### src/rtl/uart_tx_arb_pkg.sv
`default_nettype none
// ============================================================================
// uart_tx_arb_pkg : state encodings and sizing helpers for the UART arbiter
// Rev 1.0
// ============================================================================
package uart_tx_arb_pkg;

  localparam int UART_CLK_HZ = 12_000_000;

  localparam int ST_W = 3;
  localparam logic [ST_W-1:0] ST_IDLE    = 3'd0;
  localparam logic [ST_W-1:0] ST_START   = 3'd1;
  localparam logic [ST_W-1:0] ST_WAIT_HI = 3'd2;
  localparam logic [ST_W-1:0] ST_WAIT_LO = 3'd3;
  localparam logic [ST_W-1:0] ST_GAP     = 3'd4;

  // Bits needed to hold 0..max_val, never fewer than one.
  function automatic int cnt_width(input int max_val);
    return (max_val < 1) ? 1 : $clog2(max_val + 1);
  endfunction

endpackage
`default_nettype wire

### src/rtl/uart_tx_arb_pick.sv
`default_nettype none
// ============================================================================
// rr_pick : combinational round-robin search starting at PTR, wrapping mod N
// Rev 1.0
// ============================================================================
module rr_pick #(
  parameter int N  = 4,
  parameter int PW = $clog2(N)
) (
  input  logic [N-1:0]  REQ,
  input  logic [PW-1:0] PTR,
  output logic [PW-1:0] GNT_IDX,
  output logic          GNT_VALID
);

  always_comb begin : p_pick
    int          cand_i;
    logic [PW-1:0] cand;
    cand_i    = 0;
    cand      = '0;
    GNT_IDX   = '0;
    GNT_VALID = 1'b0;
    for (int i = 0; i < N; i++) begin
      cand_i = int'(PTR) + i;
      if (cand_i >= N) cand_i = cand_i - N;
      cand = PW'(cand_i);
      if (!GNT_VALID && REQ[cand]) begin
        GNT_VALID = 1'b1;
        GNT_IDX   = cand;
      end
    end
  end

endmodule
`default_nettype wire

### src/rtl/uart_tx_arb.sv
`default_nettype none
// ============================================================================
// uart_tx_arb : round-robin scheduler sharing one uart_tx among N producers
// Rev 1.0
// ============================================================================
module uart_tx_arb
  import uart_tx_arb_pkg::*;
#(
  parameter int N             = 4,
  parameter int GAP_CYCLES    = 0,
  parameter int START_TIMEOUT = 15
) (
  input  logic           CLK,
  input  logic           RST_N,
  input  logic [N-1:0]   REQ,
  input  logic [8*N-1:0] REQ_DATA,
  output logic [N-1:0]   ACK,
  output logic           TX_START,
  output logic [7:0]     TX_DATA,
  input  logic           TX_BUSY,
  output logic           ERR,
  output logic           ACTIVE
);

  localparam int PW = $clog2(N);
  localparam int WW = cnt_width(START_TIMEOUT);
  localparam int GW = cnt_width(GAP_CYCLES);

  localparam logic [WW-1:0] WD_LAST  = WW'(START_TIMEOUT - 1);
  localparam logic [GW-1:0] GAP_LAST = GW'((GAP_CYCLES > 0) ? GAP_CYCLES - 1 : 0);
  localparam logic [PW-1:0] PTR_LAST = PW'(N - 1);

  logic [ST_W-1:0] state;
  logic [ST_W-1:0] state_nxt;
  logic [PW-1:0]   ptr;
  logic [WW-1:0]   wd_cnt;
  logic [GW-1:0]   gap_cnt;
  logic [PW-1:0]   gnt_idx;
  logic            gnt_valid;
  logic            grant;
  logic            wd_expire;

  logic [N-1:0]    ack_d;
  logic            start_d;
  logic [7:0]      data_d;
  logic            err_d;
  logic            active_d;

  rr_pick #(
    .N  (N),
    .PW (PW)
  ) u_pick (
    .REQ       (REQ),
    .PTR       (ptr),
    .GNT_IDX   (gnt_idx),
    .GNT_VALID (gnt_valid)
  );

  // A frame already on the line (ours or foreign) blocks new grants.
  assign grant     = (state == ST_IDLE) && gnt_valid && !TX_BUSY;
  assign wd_expire = (state == ST_WAIT_HI) && !TX_BUSY && (wd_cnt == WD_LAST);

  always_ff @(posedge CLK or negedge RST_N) begin
    if (!RST_N) state <= ST_IDLE;
    else        state <= state_nxt;
  end

  always_ff @(posedge CLK or negedge RST_N) begin
    if (!RST_N) begin
      ptr     <= '0;
      wd_cnt  <= '0;
      gap_cnt <= '0;
    end else begin
      if (grant) ptr <= (gnt_idx == PTR_LAST) ? '0 : gnt_idx + 1'b1;
      wd_cnt  <= (state == ST_WAIT_HI) ? wd_cnt + 1'b1 : '0;
      gap_cnt <= (state == ST_GAP) ? gap_cnt + 1'b1 : '0;
    end
  end

  always_comb begin
    state_nxt = state;
    case (state)
      ST_IDLE:    if (grant) state_nxt = ST_START;
      ST_START:   state_nxt = ST_WAIT_HI;
      ST_WAIT_HI: begin
        if (TX_BUSY)        state_nxt = ST_WAIT_LO;
        else if (wd_expire) state_nxt = ST_IDLE;
      end
      ST_WAIT_LO: begin
        if (!TX_BUSY) begin
          if (GAP_CYCLES > 0) state_nxt = ST_GAP;
          else                state_nxt = ST_IDLE;
        end
      end
      ST_GAP:     if (gap_cnt == GAP_LAST) state_nxt = ST_IDLE;
      default:    state_nxt = ST_IDLE;
    endcase
  end

  // Outputs are computed one cycle ahead and registered below.
  always_comb begin
    ack_d    = '0;
    start_d  = 1'b0;
    data_d   = TX_DATA;
    err_d    = wd_expire;
    active_d = (state_nxt != ST_IDLE);
    if (grant) begin
      ack_d[gnt_idx] = 1'b1;
      start_d        = 1'b1;
      data_d         = REQ_DATA[{gnt_idx, 3'b000} +: 8];
    end
  end

  always_ff @(posedge CLK or negedge RST_N) begin
    if (!RST_N) begin
      ACK      <= '0;
      TX_START <= 1'b0;
      TX_DATA  <= 8'h00;
      ERR      <= 1'b0;
      ACTIVE   <= 1'b0;
    end else begin
      ACK      <= ack_d;
      TX_START <= start_d;
      TX_DATA  <= data_d;
      ERR      <= err_d;
      ACTIVE   <= active_d;
    end
  end

endmodule
`default_nettype wire

### config.mk
export PLATFORM = ihp-sg13g2
export DESIGN_NAME = uart_tx_arb
export DESIGN_NICKNAME = d
export VERILOG_FILES = /design/src/rtl/uart_tx_arb_pkg.sv /design/src/rtl/uart_tx_arb_pick.sv /design/src/rtl/uart_tx_arb.sv
export SDC_FILE = /design/constraint.sdc
export NUM_CORES = 1
export LEC_CHECK = 0
export BUFFER_PORTS_ARGS = -buffer_cell sg13g2_buf_4
export CORE_MARGIN = 35
export CORE_UTILIZATION = 54
export DETAILED_ROUTE_END_ITERATION = 10
export PLACE_DENSITY = 0.83
export SYNTH_ARGS = -nofsm -noshare
export SYNTH_HDL_FRONTEND = slang
export SYNTH_SLANG_ARGS = --single-unit
### constraint.sdc
create_clock -name CLK -period 3 [get_ports CLK]
set_clock_uncertainty 0.1 [all_clocks]
set_input_delay 0 -clock CLK [delete_from_list [all_inputs] [get_ports CLK]]
set_output_delay 0 -clock CLK [all_outputs]
set_load 0.005 [all_outputs]
==> flow_metrics.env, run 1 <==
export IMPL_row_count=16
export IMPL_p_per_area_mw_per_mm2=334
export IMPL_detailedRoute_firstPassIterationCount=4
export IMPL_ios=54
export IMPL_nNetsFinal=278
export IMPL_start_kind="flip-flop"
export IMPL_cts_htree_levels=2
export IMPL_maxCapViolCount=0
export IMPL_avgSynthCellArea_um2=16.3
export IMPL_drc=0
export IMPL_final_cell_mix="buf_4, inv_1, dlygate4sd3_1, dfrbpq_1, o21ai_1"
export IMPL_synth_xor_area_share_pct=2.39
export IMPL_synthMuxAreaShare_pct=1.50
export IMPL_dieWidth_um=137
export IMPL_drtIter0Drc=135
export IMPL_final_common_cell="buf_4"
export IMPL_cp_arrival_ns=2.56
export IMPL_p_leak_nw=67.6
export IMPL_critPathKind="flip-flop to flip-flop"
export IMPL_antenna_found_initial=0
export IMPL_cts_resized=0
export IMPL_worst_slew_pin_slew_ns=0.382
export IMPL_cts_buffer_depth=2
export IMPL_finalHoldViolCount=0
export IMPL_grt_pass1_wl_mm=10.9
export IMPL_area_growth_pct=49.7
export IMPL_slowest_delay_ns=0.41
export IMPL_slew_headroom_pct=84.8
export IMPL_finalSetupViolCount=0
export IMPL_clockRootBuffer="buf_2"
export IMPL_irDropWorstVdd_v=0.00215
export IMPL_start_util_pct=60.1
export IMPL_wirelength_mm=7.35
export IMPL_cp_max_fo=8
export IMPL_wire_per_inst_um=30.6
export IMPL_viasPerCell=6.00
export IMPL_chipHeight_um=137
export IMPL_timing_final_crit_period_ns=2.58
export IMPL_metal2Wirelength_mm=3.61
export IMPL_cp_required_ns=2.98
export IMPL_drtAntennaViolNets=0
export IMPL_dp_hpwl_mm=5.27
export IMPL_synth_warnings=1
export IMPL_worst_path_buf_inv=4
export IMPL_critPathSlowestCell="dlygate4sd3_1"
export IMPL_ys_seq_area_share_pct=50.5
export IMPL_hold_path_class="input pin to flip-flop"
export IMPL_cp_end_kind="flip-flop"
export IMPL_synth_compound_gate_area_share_pct=16.8
export IMPL_synthFlopType="dfrbpq_1"
export IMPL_cts_buffers=5
export IMPL_cp_cell_sequence="mux2_1, o21ai_1, or2_1, buf_1, buf_1, a21oi_1, dlygate4sd3_1, a221oi_1, dlygate4sd3_1"
export IMPL_grt_usage_pct=5.19
export IMPL_wl_metal3_mm=3.46
export IMPL_fin_util_pct=90.0
export IMPL_cts_clk_slew_worst_paths_ns=0.08
export IMPL_final_layout_size_suffix_gt1_share_pct=25.4
export IMPL_tritoncts="done"
export IMPL_fmax_mhz=388
export IMPL_synthSimpleGateAreaFrac_pct=18.0
export IMPL_dr_wl_metal4_um=278
export IMPL_dr_total_vias=1441
export IMPL_status="complete, no violations"
export IMPL_finalSetupTns_ns=0
export IMPL_synth_seq_cells=25
export IMPL_synth_comb_area_leader="simple AND/OR/NAND/NOR gates"
export IMPL_drv_fanout=0
export IMPL_core_area_mm2=0.00404
export IMPL_port_buffers=53
export IMPL_place_gp_congestion=0.565
export IMPL_syn_inst=149
export IMPL_crit_family="buffers and inverters"
export IMPL_period_share_pct=85.9
export IMPL_clk_latency_ns=0.20
export IMPL_cts_sink_count=25
export IMPL_syn_nets=188
export IMPL_grt_setup_unrepaired="false"
export IMPL_grt_max_degree=9
export IMPL_nWellTaps=0
export IMPL_maxSlewViolCount=0
export IMPL_grt_ovfl_total=0
export IMPL_insertedDiodeCount=0
export IMPL_ys_types=29
export IMPL_grt_pass1_vias=1481
export IMPL_dieArea_mm2=0.0188
export IMPL_synth_area_mm2=0.00243
worst reg2reg max path, stage delays in order, from the launching register on:
cell and delay (ns):
dfrbpq_1 0.26, mux2_1 0.19, o21ai_1 0.22, or2_1 0.24, buf_1 0.20, buf_1 0.19, a21oi_1 0.09, dlygate4sd3_1 0.41
a221oi_1 0.15, dlygate4sd3_1 0.41
final timing paths:
kind,start,endpoint,slack [ns],cells past startpoint
max,ptr[1],TX_DATA[6],0.42,9
min,REQ[1],ACK[3],0.04,4
max reg2reg,ptr[1],TX_DATA[6],0.42,9
min reg2reg,gap_cnt,gap_cnt,0.17,1
max in group asynchronous,RST_N,wd_cnt[3],1.99,4
min in group asynchronous,RST_N,wd_cnt[0],0.26,2
per-stage QoR:
step	worst slack (ns)	hold slack (ns)	power, W	area [um^2]	std cells
floorplan	1.75	-0.0413	0.000852	2430	149
global placement	1.45	0.0533	0.000964	3140	206
detailed placement	1.34	0.0538	0.000982	3140	206
CTS	0.583	0.0144	0.00120	3630	240
global route	0.347	0.0280	0.00127	3630	240
finish	0.424	0.0361	0.00121	3630	240
layer usage:
metal	up-vias	GRT usage, %	share of wire (%)
Metal1	710	-	-
Metal2	674	12.1	49
Metal3	57	8.80	47
Metal4	0	0.184	3.8
Metal5	-	0	0
cell usage after synthesis, types with 2 or more instances:
cell type / count / area (um^2)
xor2_1: 2 / 29.0
nand4_1: 2 / 21.8
nor3_1: 12 / 109
mux2_1: 2 / 36.3
a21oi_1: 11 / 99.8
a221oi_1: 8 / 116
nor2b_1: 3 / 27.2
buf_8: 2 / 47.2
dfrbpq_1: 25 / 1220
o21ai_1: 18 / 163
inv_1: 23 / 125
xnor2_1: 2 / 29.0
buf_1: 3 / 21.8
nand2_1: 3 / 21.8
nand3b_1: 2 / 25.4
nand3_1: 2 / 18.1
and2_1: 3 / 27.2
or2_1: 3 / 27.2
nor2_1: 13 / 94.3
power breakdown:
group	internal, W	total [W]	switching [W]
Sequential	0.000581	0.000629	0.0000481
Clock	0.0000366	0.000106	0.0000697
Combinational	0.000283	0.000478	0.000195
Total	0.000901	0.00121	0.000312
state kept, by name, summed over array words and instances, names as in the netlist:
signal and count:
TX_DATA 8, ACK 4, wd_cnt 4, state 3, ptr 2, ACTIVE 1, ERR 1, TX_START 1
gap_cnt 1
kinds of logic (layout without fill, tap and decap cells):
kind of cell           Yosys count  after routing
XOR/XNOR                         4              4
flip-flops                      25             25
buffers and inverters           31            122
multiplexers                     2              2
AND/OR/NAND/NOR                 48             48
AO/OA/AOI/OAI                   39             39
layout make-up:
| class | count | area, um^2 |
|---|---|---|
| timing repair buffer | 91 | 1280 |
| sequential | 25 | 1220 |
| multi-input combinational | 93 | 938 |
| fill | 96 | 405 |
| inverter | 23 | 125 |
| clock buffer | 5 | 45.4 |
| clock inverter | 3 | 16.3 |
what timing repair did:
| action | CTS | global route |
|---|---|---|
| hold endpoints to repair | 15 | 0 |
| hold buffers | 26 | 0 |
| setup buffers | 0 | 0 |
No activity file was read; power rests on OpenSTA's default activity.
==> run 2, diff against run 1 <==
CORE_UTILIZATION = 53   (was 54)
SYNTH_HIERARCHICAL = 1   (was not set)
==> run 2 against run 1 <==
Effect of this change:
- final cell count is 30% lower
- synthesized cell count is 32% lower
- largest cell class is now registers
- critical path depth is 4 lower
- sequential power is 1% higher
- hold slack better by 0.014 ns
- area after synthesis is 5.5% lower
- non-clock buffer count is 29 lower
- combinational power is 21% lower
- critical path type unchanged
- die area is 1.8% lower
- register-to-register slack better by 0.75 ns
- critical endpoint is now TX_DATA[0]
==> flow_metrics.env, run 2 <==
export IMPL_status="complete, no violations"
export IMPL_place_gp_congestion=0.553
export IMPL_cts_buffers=5
export IMPL_final_cell_mix="buf_4, dfrbpq_1, inv_1, nor2_1, mux4_1"
export IMPL_power_frac_comb_pct=33.7
export IMPL_wire_per_inst_um=32.5
export IMPL_nWellTaps=0
export IMPL_synth_top_area_share_pct=53.4
export IMPL_start_util_pct=58.1
export IMPL_power_switching_w=0.000245
export IMPL_synth_seq_cells=25
export IMPL_cts_clk_slew_worst_paths_ns=0.07
export IMPL_period_share_pct=60.8
export IMPL_cts_buffer_depth=2
export IMPL_holdPathStages=3
export IMPL_yosys_cell_count_top_type="dfrbpq_1"
export IMPL_port_buffers=53
export IMPL_synthFlopType="dfrbpq_1"
export IMPL_dp_hpwl_mm=4.73
export IMPL_finalSetupViolCount=0
export IMPL_critPathKind="flip-flop to flip-flop"
export IMPL_netlist_top_cells_count="dfrbpq_1, mux4_1, nor2_1"
export IMPL_ff_latch_area_mm2=0.00122
export IMPL_dieArea_mm2=0.0184
export IMPL_synth_area_mm2=0.00229
export IMPL_irDropWorstVdd_v=0.00377
export IMPL_cts_htree_levels=2
export IMPL_cp_required_ns=2.99
export IMPL_top_usage_layer="Metal2"
export IMPL_grt_setup_unrepaired="false"
export IMPL_grt_pass1_vias=1032
export IMPL_drv_fanout=0
export IMPL_tritoncts="done"
export IMPL_finalHoldViolCount=0
export IMPL_cts_hold_buf=2
export IMPL_clk_latency_ns=0.20
export IMPL_clockRootBuffer="buf_2"
export IMPL_viasPerCell=5.78
export IMPL_cts_resized=0
export IMPL_area_growth_pct=37.4
export IMPL_row_count=16
export IMPL_synthTopCellsByArea="dfrbpq_1, mux4_1, mux2_1, mux2_2, a21oi_1"
export IMPL_rr_worst_depth=5
export IMPL_fillers=129
export IMPL_power_switching_share_pct=21.9
export IMPL_chipHeight_um=136
export IMPL_timing_reg2reg_setup_slack_ns=1.17
export IMPL_hold_end="TX_DATA[7]"
export IMPL_finalSetupTns_ns=0
export IMPL_cp_arrival_ns=1.82
export IMPL_worst_slew_pin_slew_ns=0.772
export IMPL_syn_inst=101
export IMPL_avgSynthCellArea_um2=22.7
export IMPL_start_kind="flip-flop"
export IMPL_syn_nets=140
export IMPL_drtAntennaViolNets=0
export IMPL_reg_largest_list="TX_DATA x8, ACK x4, wd_cnt x4"
export IMPL_cp_max_fo=8
export IMPL_dr_total_vias=966
export IMPL_core_area_mm2=0.00395
export IMPL_worstHoldStart="REQ_DATA[23]"
export IMPL_drtIter0Drc=68
export IMPL_largest_register="TX_DATA"
export IMPL_cp_end_kind="flip-flop"
export IMPL_slew_headroom_pct=69.2
export IMPL_largest_reg_flops=8
export IMPL_nNetsFinal=205
export IMPL_gr_usage_metal4_pct=0
export IMPL_grt_ovfl_total=0
export IMPL_p_per_area_mw_per_mm2=355
export IMPL_final_common_cell="buf_4"
export IMPL_power_frac_clock_pct=9.3
export IMPL_final_layout_size_suffix_gt1_share_pct=39.5
export IMPL_post_synth_top_area_cell="dfrbpq_1"
export IMPL_detailedRoute_firstPassIterationCount=4
export IMPL_dp_cells=157
export IMPL_dieWidth_um=136
export IMPL_drc=0
export IMPL_grt_max_degree=9
export IMPL_ios=54
export IMPL_instances_no_fill=167
export IMPL_grt_pass1_wl_mm=7.71
export IMPL_ys_seq_area_share_pct=53.4
export IMPL_grt_usage_pct=4.06
export IMPL_hold_ws_ns=0.0498
export IMPL_p_int_w=0.000874
export IMPL_p_leak_nw=81.6
export IMPL_ys_types=28
export IMPL_insertedDiodeCount=0
export IMPL_antenna_found_initial=0
export IMPL_cts_sink_count=25
export IMPL_maxCapViolCount=0
export IMPL_wirelength_mm=5.42
export IMPL_synth_warnings=4
export IMPL_p_seq_share_pct=57.0
export IMPL_globalRoutemetal3Util_pct=6.74
export IMPL_r2r_end="TX_DATA[0]"
export IMPL_grtUsagemetal2_pct=9.83
export IMPL_timing_final_crit_period_ns=1.83
export IMPL_maxSlewViolCount=0
export IMPL_hold_path_class="input pin to flip-flop"
export IMPL_fmax_mhz=548
export IMPL_multi_input_area_um2=980
export IMPL_cts_setup_buffers=0
export IMPL_r2r_start="ptr[1]"
run 2: through the flow:
step                      setup WS [ns]  cell area [um^2]  power [W]  utilization [%]
final                              1.17              3150    0.00112             79.8
after global routing               1.08              3150    0.00117             79.8
after CTS                          1.17              3150    0.00113             79.8
after detailed placement           1.19              3060    0.00103             77.4
after global placement             1.24              3060    0.00102             77.4
after floorplan                    1.64              2290   0.000873                -
run 2: worst max-delay path by stage:
stage	start	end	slack, ns	cells past startpoint
6_report	ptr[1]	TX_DATA[0]	1.17	5
5_1_grt	ptr[1]	TX_DATA[0]	1.08	5
4_1_cts	ptr[1]	TX_DATA[0]	1.17	5
3_5_place_dp	ptr[1]	TX_DATA[0]	1.19	5
3_3_place_gp	ptr[1]	TX_DATA[0]	1.24	5
2_1_floorplan	ptr[1]	TX_DATA[5]	1.64	5
run 2: final cells by class:
type / instances / area share [%]
repair buffers: 62 / 27.1
multi-input cells: 66 / 31.1
flip-flops and latches: 25 / 38.9
clock inverters: 3 / 0.518
clock buffers: 5 / 1.44
inverters: 6 / 1.04
run 2: worst max-delay path, cell delays in order (launching register included):
cell	delay [ns]
dfrbpq_1	0.26
mux2_1	0.19
a221oi_1	0.64
buf_1	0.27
mux4_1	0.16
mux2_1	0.11
run 2: kinds of logic after synthesis:
logic type	Yosys count	synth area share (%)
xor+xnor	4	2.53
flops	25	53.4
mux	17	20.7
buf+inv	10	3.88
compound gates	12	5.38
simple gates	33	14.1
run 2: per-layer routing:
layer / vias to the layer above / share of wire (%) / wire length [um]
Metal1: 521 / - / -
Metal5: - / 0 / 0
Metal2: 437 / 54 / 2950
Metal4: 0 / 0.77 / 42
Metal3: 8 / 45 / 2430
run 2: power by group through the flow:
stage	clock network [W]	logic (W)	registers, W
after floorplan	0	0.000239	0.000634
after global placement	0	0.000374	0.000644
after detailed placement	0	0.000383	0.000648
after CTS	0.000107	0.000385	0.000640
after global routing	0.000119	0.000408	0.000647
final	0.000104	0.000377	0.000637
==> run 3, diff against run 2 <==
CORE_ASPECT_RATIO = 1.2   (was not set)
CORE_UTILIZATION = 45   (was 53)
PLACE_DENSITY = 0.74   (was 0.83)
clock period = 1.6 ns   (was 3 ns; I/O delays follow)
==> run 3 against run 2 <==
Effect of this change:
- flip-flop and latch count unchanged
- total power increased by 94%
- highest routed layer unchanged
- sequential power increased by 88%
- count of clock-buffer cells in the layout unchanged
- wire length increased by 5.5%
- clock power increased by 150%
==> flow_metrics.env, run 3 (synthesis gave the netlist of run 2 again) <==
export IMPL_status="complete, no violations"
export IMPL_grt_setup_unrepaired="false"
export IMPL_start_kind="flip-flop"
export IMPL_timing_final_crit_period_ns=1.42
export IMPL_cp_end_kind="flip-flop"
export IMPL_wire_per_inst_um=33.6
export IMPL_dieWidth_um=135
export IMPL_clk_latency_ns=0.19
export IMPL_chipHeight_um=148
export IMPL_viasPerCell=5.64
export IMPL_critPathKind="flip-flop to flip-flop"
export IMPL_cts_htree_levels=2
export IMPL_drtAntennaViolNets=0
export IMPL_timing_reg2reg_setup_slack_ns=0.18
export IMPL_final_cell_mix="buf_4, dfrbpq_1, inv_1, buf_1"
export IMPL_cp_required_ns=1.58
export IMPL_insertedDiodeCount=0
export IMPL_largest_register="TX_DATA"
export IMPL_final_layout_size_suffix_gt1_share_pct=39.4
export IMPL_dr_wl_metal4_um=10
export IMPL_r2r_start="ptr[1]"
export IMPL_nWellTaps=0
export IMPL_wirelength_mm=5.72
export IMPL_clockRootBuffer="buf_4"
export IMPL_grt_max_degree=9
export IMPL_cp_arrival_ns=1.40
export IMPL_antenna_found_initial=0
export IMPL_rr_worst_depth=6
export IMPL_place_gp_congestion=0.567
export IMPL_cp_max_fo=8
export IMPL_drtIter0Drc=61
export IMPL_detailedRoute_firstPassIterationCount=4
export IMPL_dp_hpwl_mm=4.85
export IMPL_ff_latch_area_mm2=0.00122
export IMPL_dieArea_mm2=0.0200
export IMPL_drv_fanout=0
export IMPL_cts_sink_count=25
export IMPL_instances_no_fill=170
export IMPL_grt_pass1_wl_mm=8.24
export IMPL_drc=0
export IMPL_cts_setup_buffers=0
export IMPL_p_leak_nw=119
export IMPL_maxCapViolCount=0
export IMPL_cts_buffer_depth=2
export IMPL_metal2Wirelength_mm=3.26
export IMPL_slew_headroom_pct=90.3
export IMPL_ios=54
export IMPL_startpoint="ptr[1]"
export IMPL_fmax_mhz=705
export IMPL_p_per_area_mw_per_mm2=679
export IMPL_finalSetupViolCount=0
export IMPL_grt_pass1_vias=1051
export IMPL_fillers=205
export IMPL_maxSlewViolCount=0
export IMPL_dp_cells=160
export IMPL_finalSetupTns_ns=0
export IMPL_area_growth_pct=39.6
export IMPL_dr_total_vias=958
export IMPL_grt_ovfl_total=0
export IMPL_worstHoldStart="REQ_DATA[14]"
export IMPL_grt_usage_pct=3.92
export IMPL_finalHoldViolCount=0
export IMPL_irDropWorstVdd_v=0.00425
export IMPL_multi_input_area_um2=980
export IMPL_hold_path_class="input pin to flip-flop"
export IMPL_row_count=19
export IMPL_final_common_cell="buf_4"
export IMPL_period_share_pct=88.6
export IMPL_wl_metal3_mm=2.45
export IMPL_cts_clk_slew_worst_paths_ns=0.05
export IMPL_worst_slew_pin_slew_ns=0.243
export IMPL_start_util_pct=49.3
export IMPL_core_area_mm2=0.00465
export IMPL_tritoncts="done"
export IMPL_nNetsFinal=208
export IMPL_cts_buffers=5
export IMPL_r2r_end="TX_DATA[7]"
export IMPL_reg_largest_list="TX_DATA x8, ACK x4, wd_cnt x4"
export IMPL_port_buffers=53
export IMPL_cp_endpoint="TX_DATA[7]"
export IMPL_largest_reg_flops=8
run 3: changes by cell type in the layout (fill, tap and decap cells not counted), sizes merged:
cell  previous run  this run
buf             65        68
run 3: stage by stage:
step | instance area [um^2] | hold slack [ns] | power, W | worst slack (ns) | util [%]
after floorplan | 2290 | -0.00299 | 0.00164 | 0.237 | -
after global placement | 3080 | 0.101 | 0.00191 | 0.246 | 66.2
after detailed placement | 3080 | 0.103 | 0.00193 | 0.189 | 66.2
after CTS | 3200 | 0.0553 | 0.00220 | 0.175 | 68.8
after global routing | 3200 | 0.0559 | 0.00227 | 0.113 | 68.8
final | 3200 | 0.0608 | 0.00218 | 0.182 | 68.8
run 3: worst min-delay path by stage:
stage | cells after the start | slack, ns | endpoint
final | 3 | 0.06 | TX_DATA[6]
after global routing | 3 | 0.06 | TX_DATA[0]
after CTS | 3 | 0.06 | TX_DATA[6]
after detailed placement | 1 | 0.10 | TX_DATA[1]
after global placement | 1 | 0.10 | TX_DATA[1]
after floorplan | 0 | -0.003 | ACK[0]
run 3: final cells by class:
class | count | share of cell area, %
clock buffer | 5 | 2.27
clock inverter | 3 | 0.510
inverter | 6 | 1.02
multi-input combinational | 66 | 30.6
sequential | 25 | 38.2
timing repair buffer | 65 | 27.4
run 3: routing by layer:
layer | part of all wire (%) | global-route usage (%)
Metal4 | 0.17 | 0
Metal5 | 0 | 0
Metal2 | 57 | 9.89
Metal3 | 43 | 6.14
run 3: what timing repair did:
item,4_1_cts,5_1_grt
gates resized for setup,0,0
hold buffers,2,0
endpoints found under the hold margin,7,0
run 3: critical path: stages, from the launching register on:
cell	delay (ns)
dfrbpq_1	0.25
mux2_1	0.19
a221oi_1	0.15
buf_2	0.18
buf_1	0.17
mux4_1	0.16
mux2_1	0.11
run 3: report_power, final:
group	internal, W	total (W)	switching, W
clock	0.000121	0.000259	0.000138
combinational	0.000474	0.000713	0.000239
sequential	0.00110	0.00120	0.0000999
total	0.00170	0.00218	0.000477
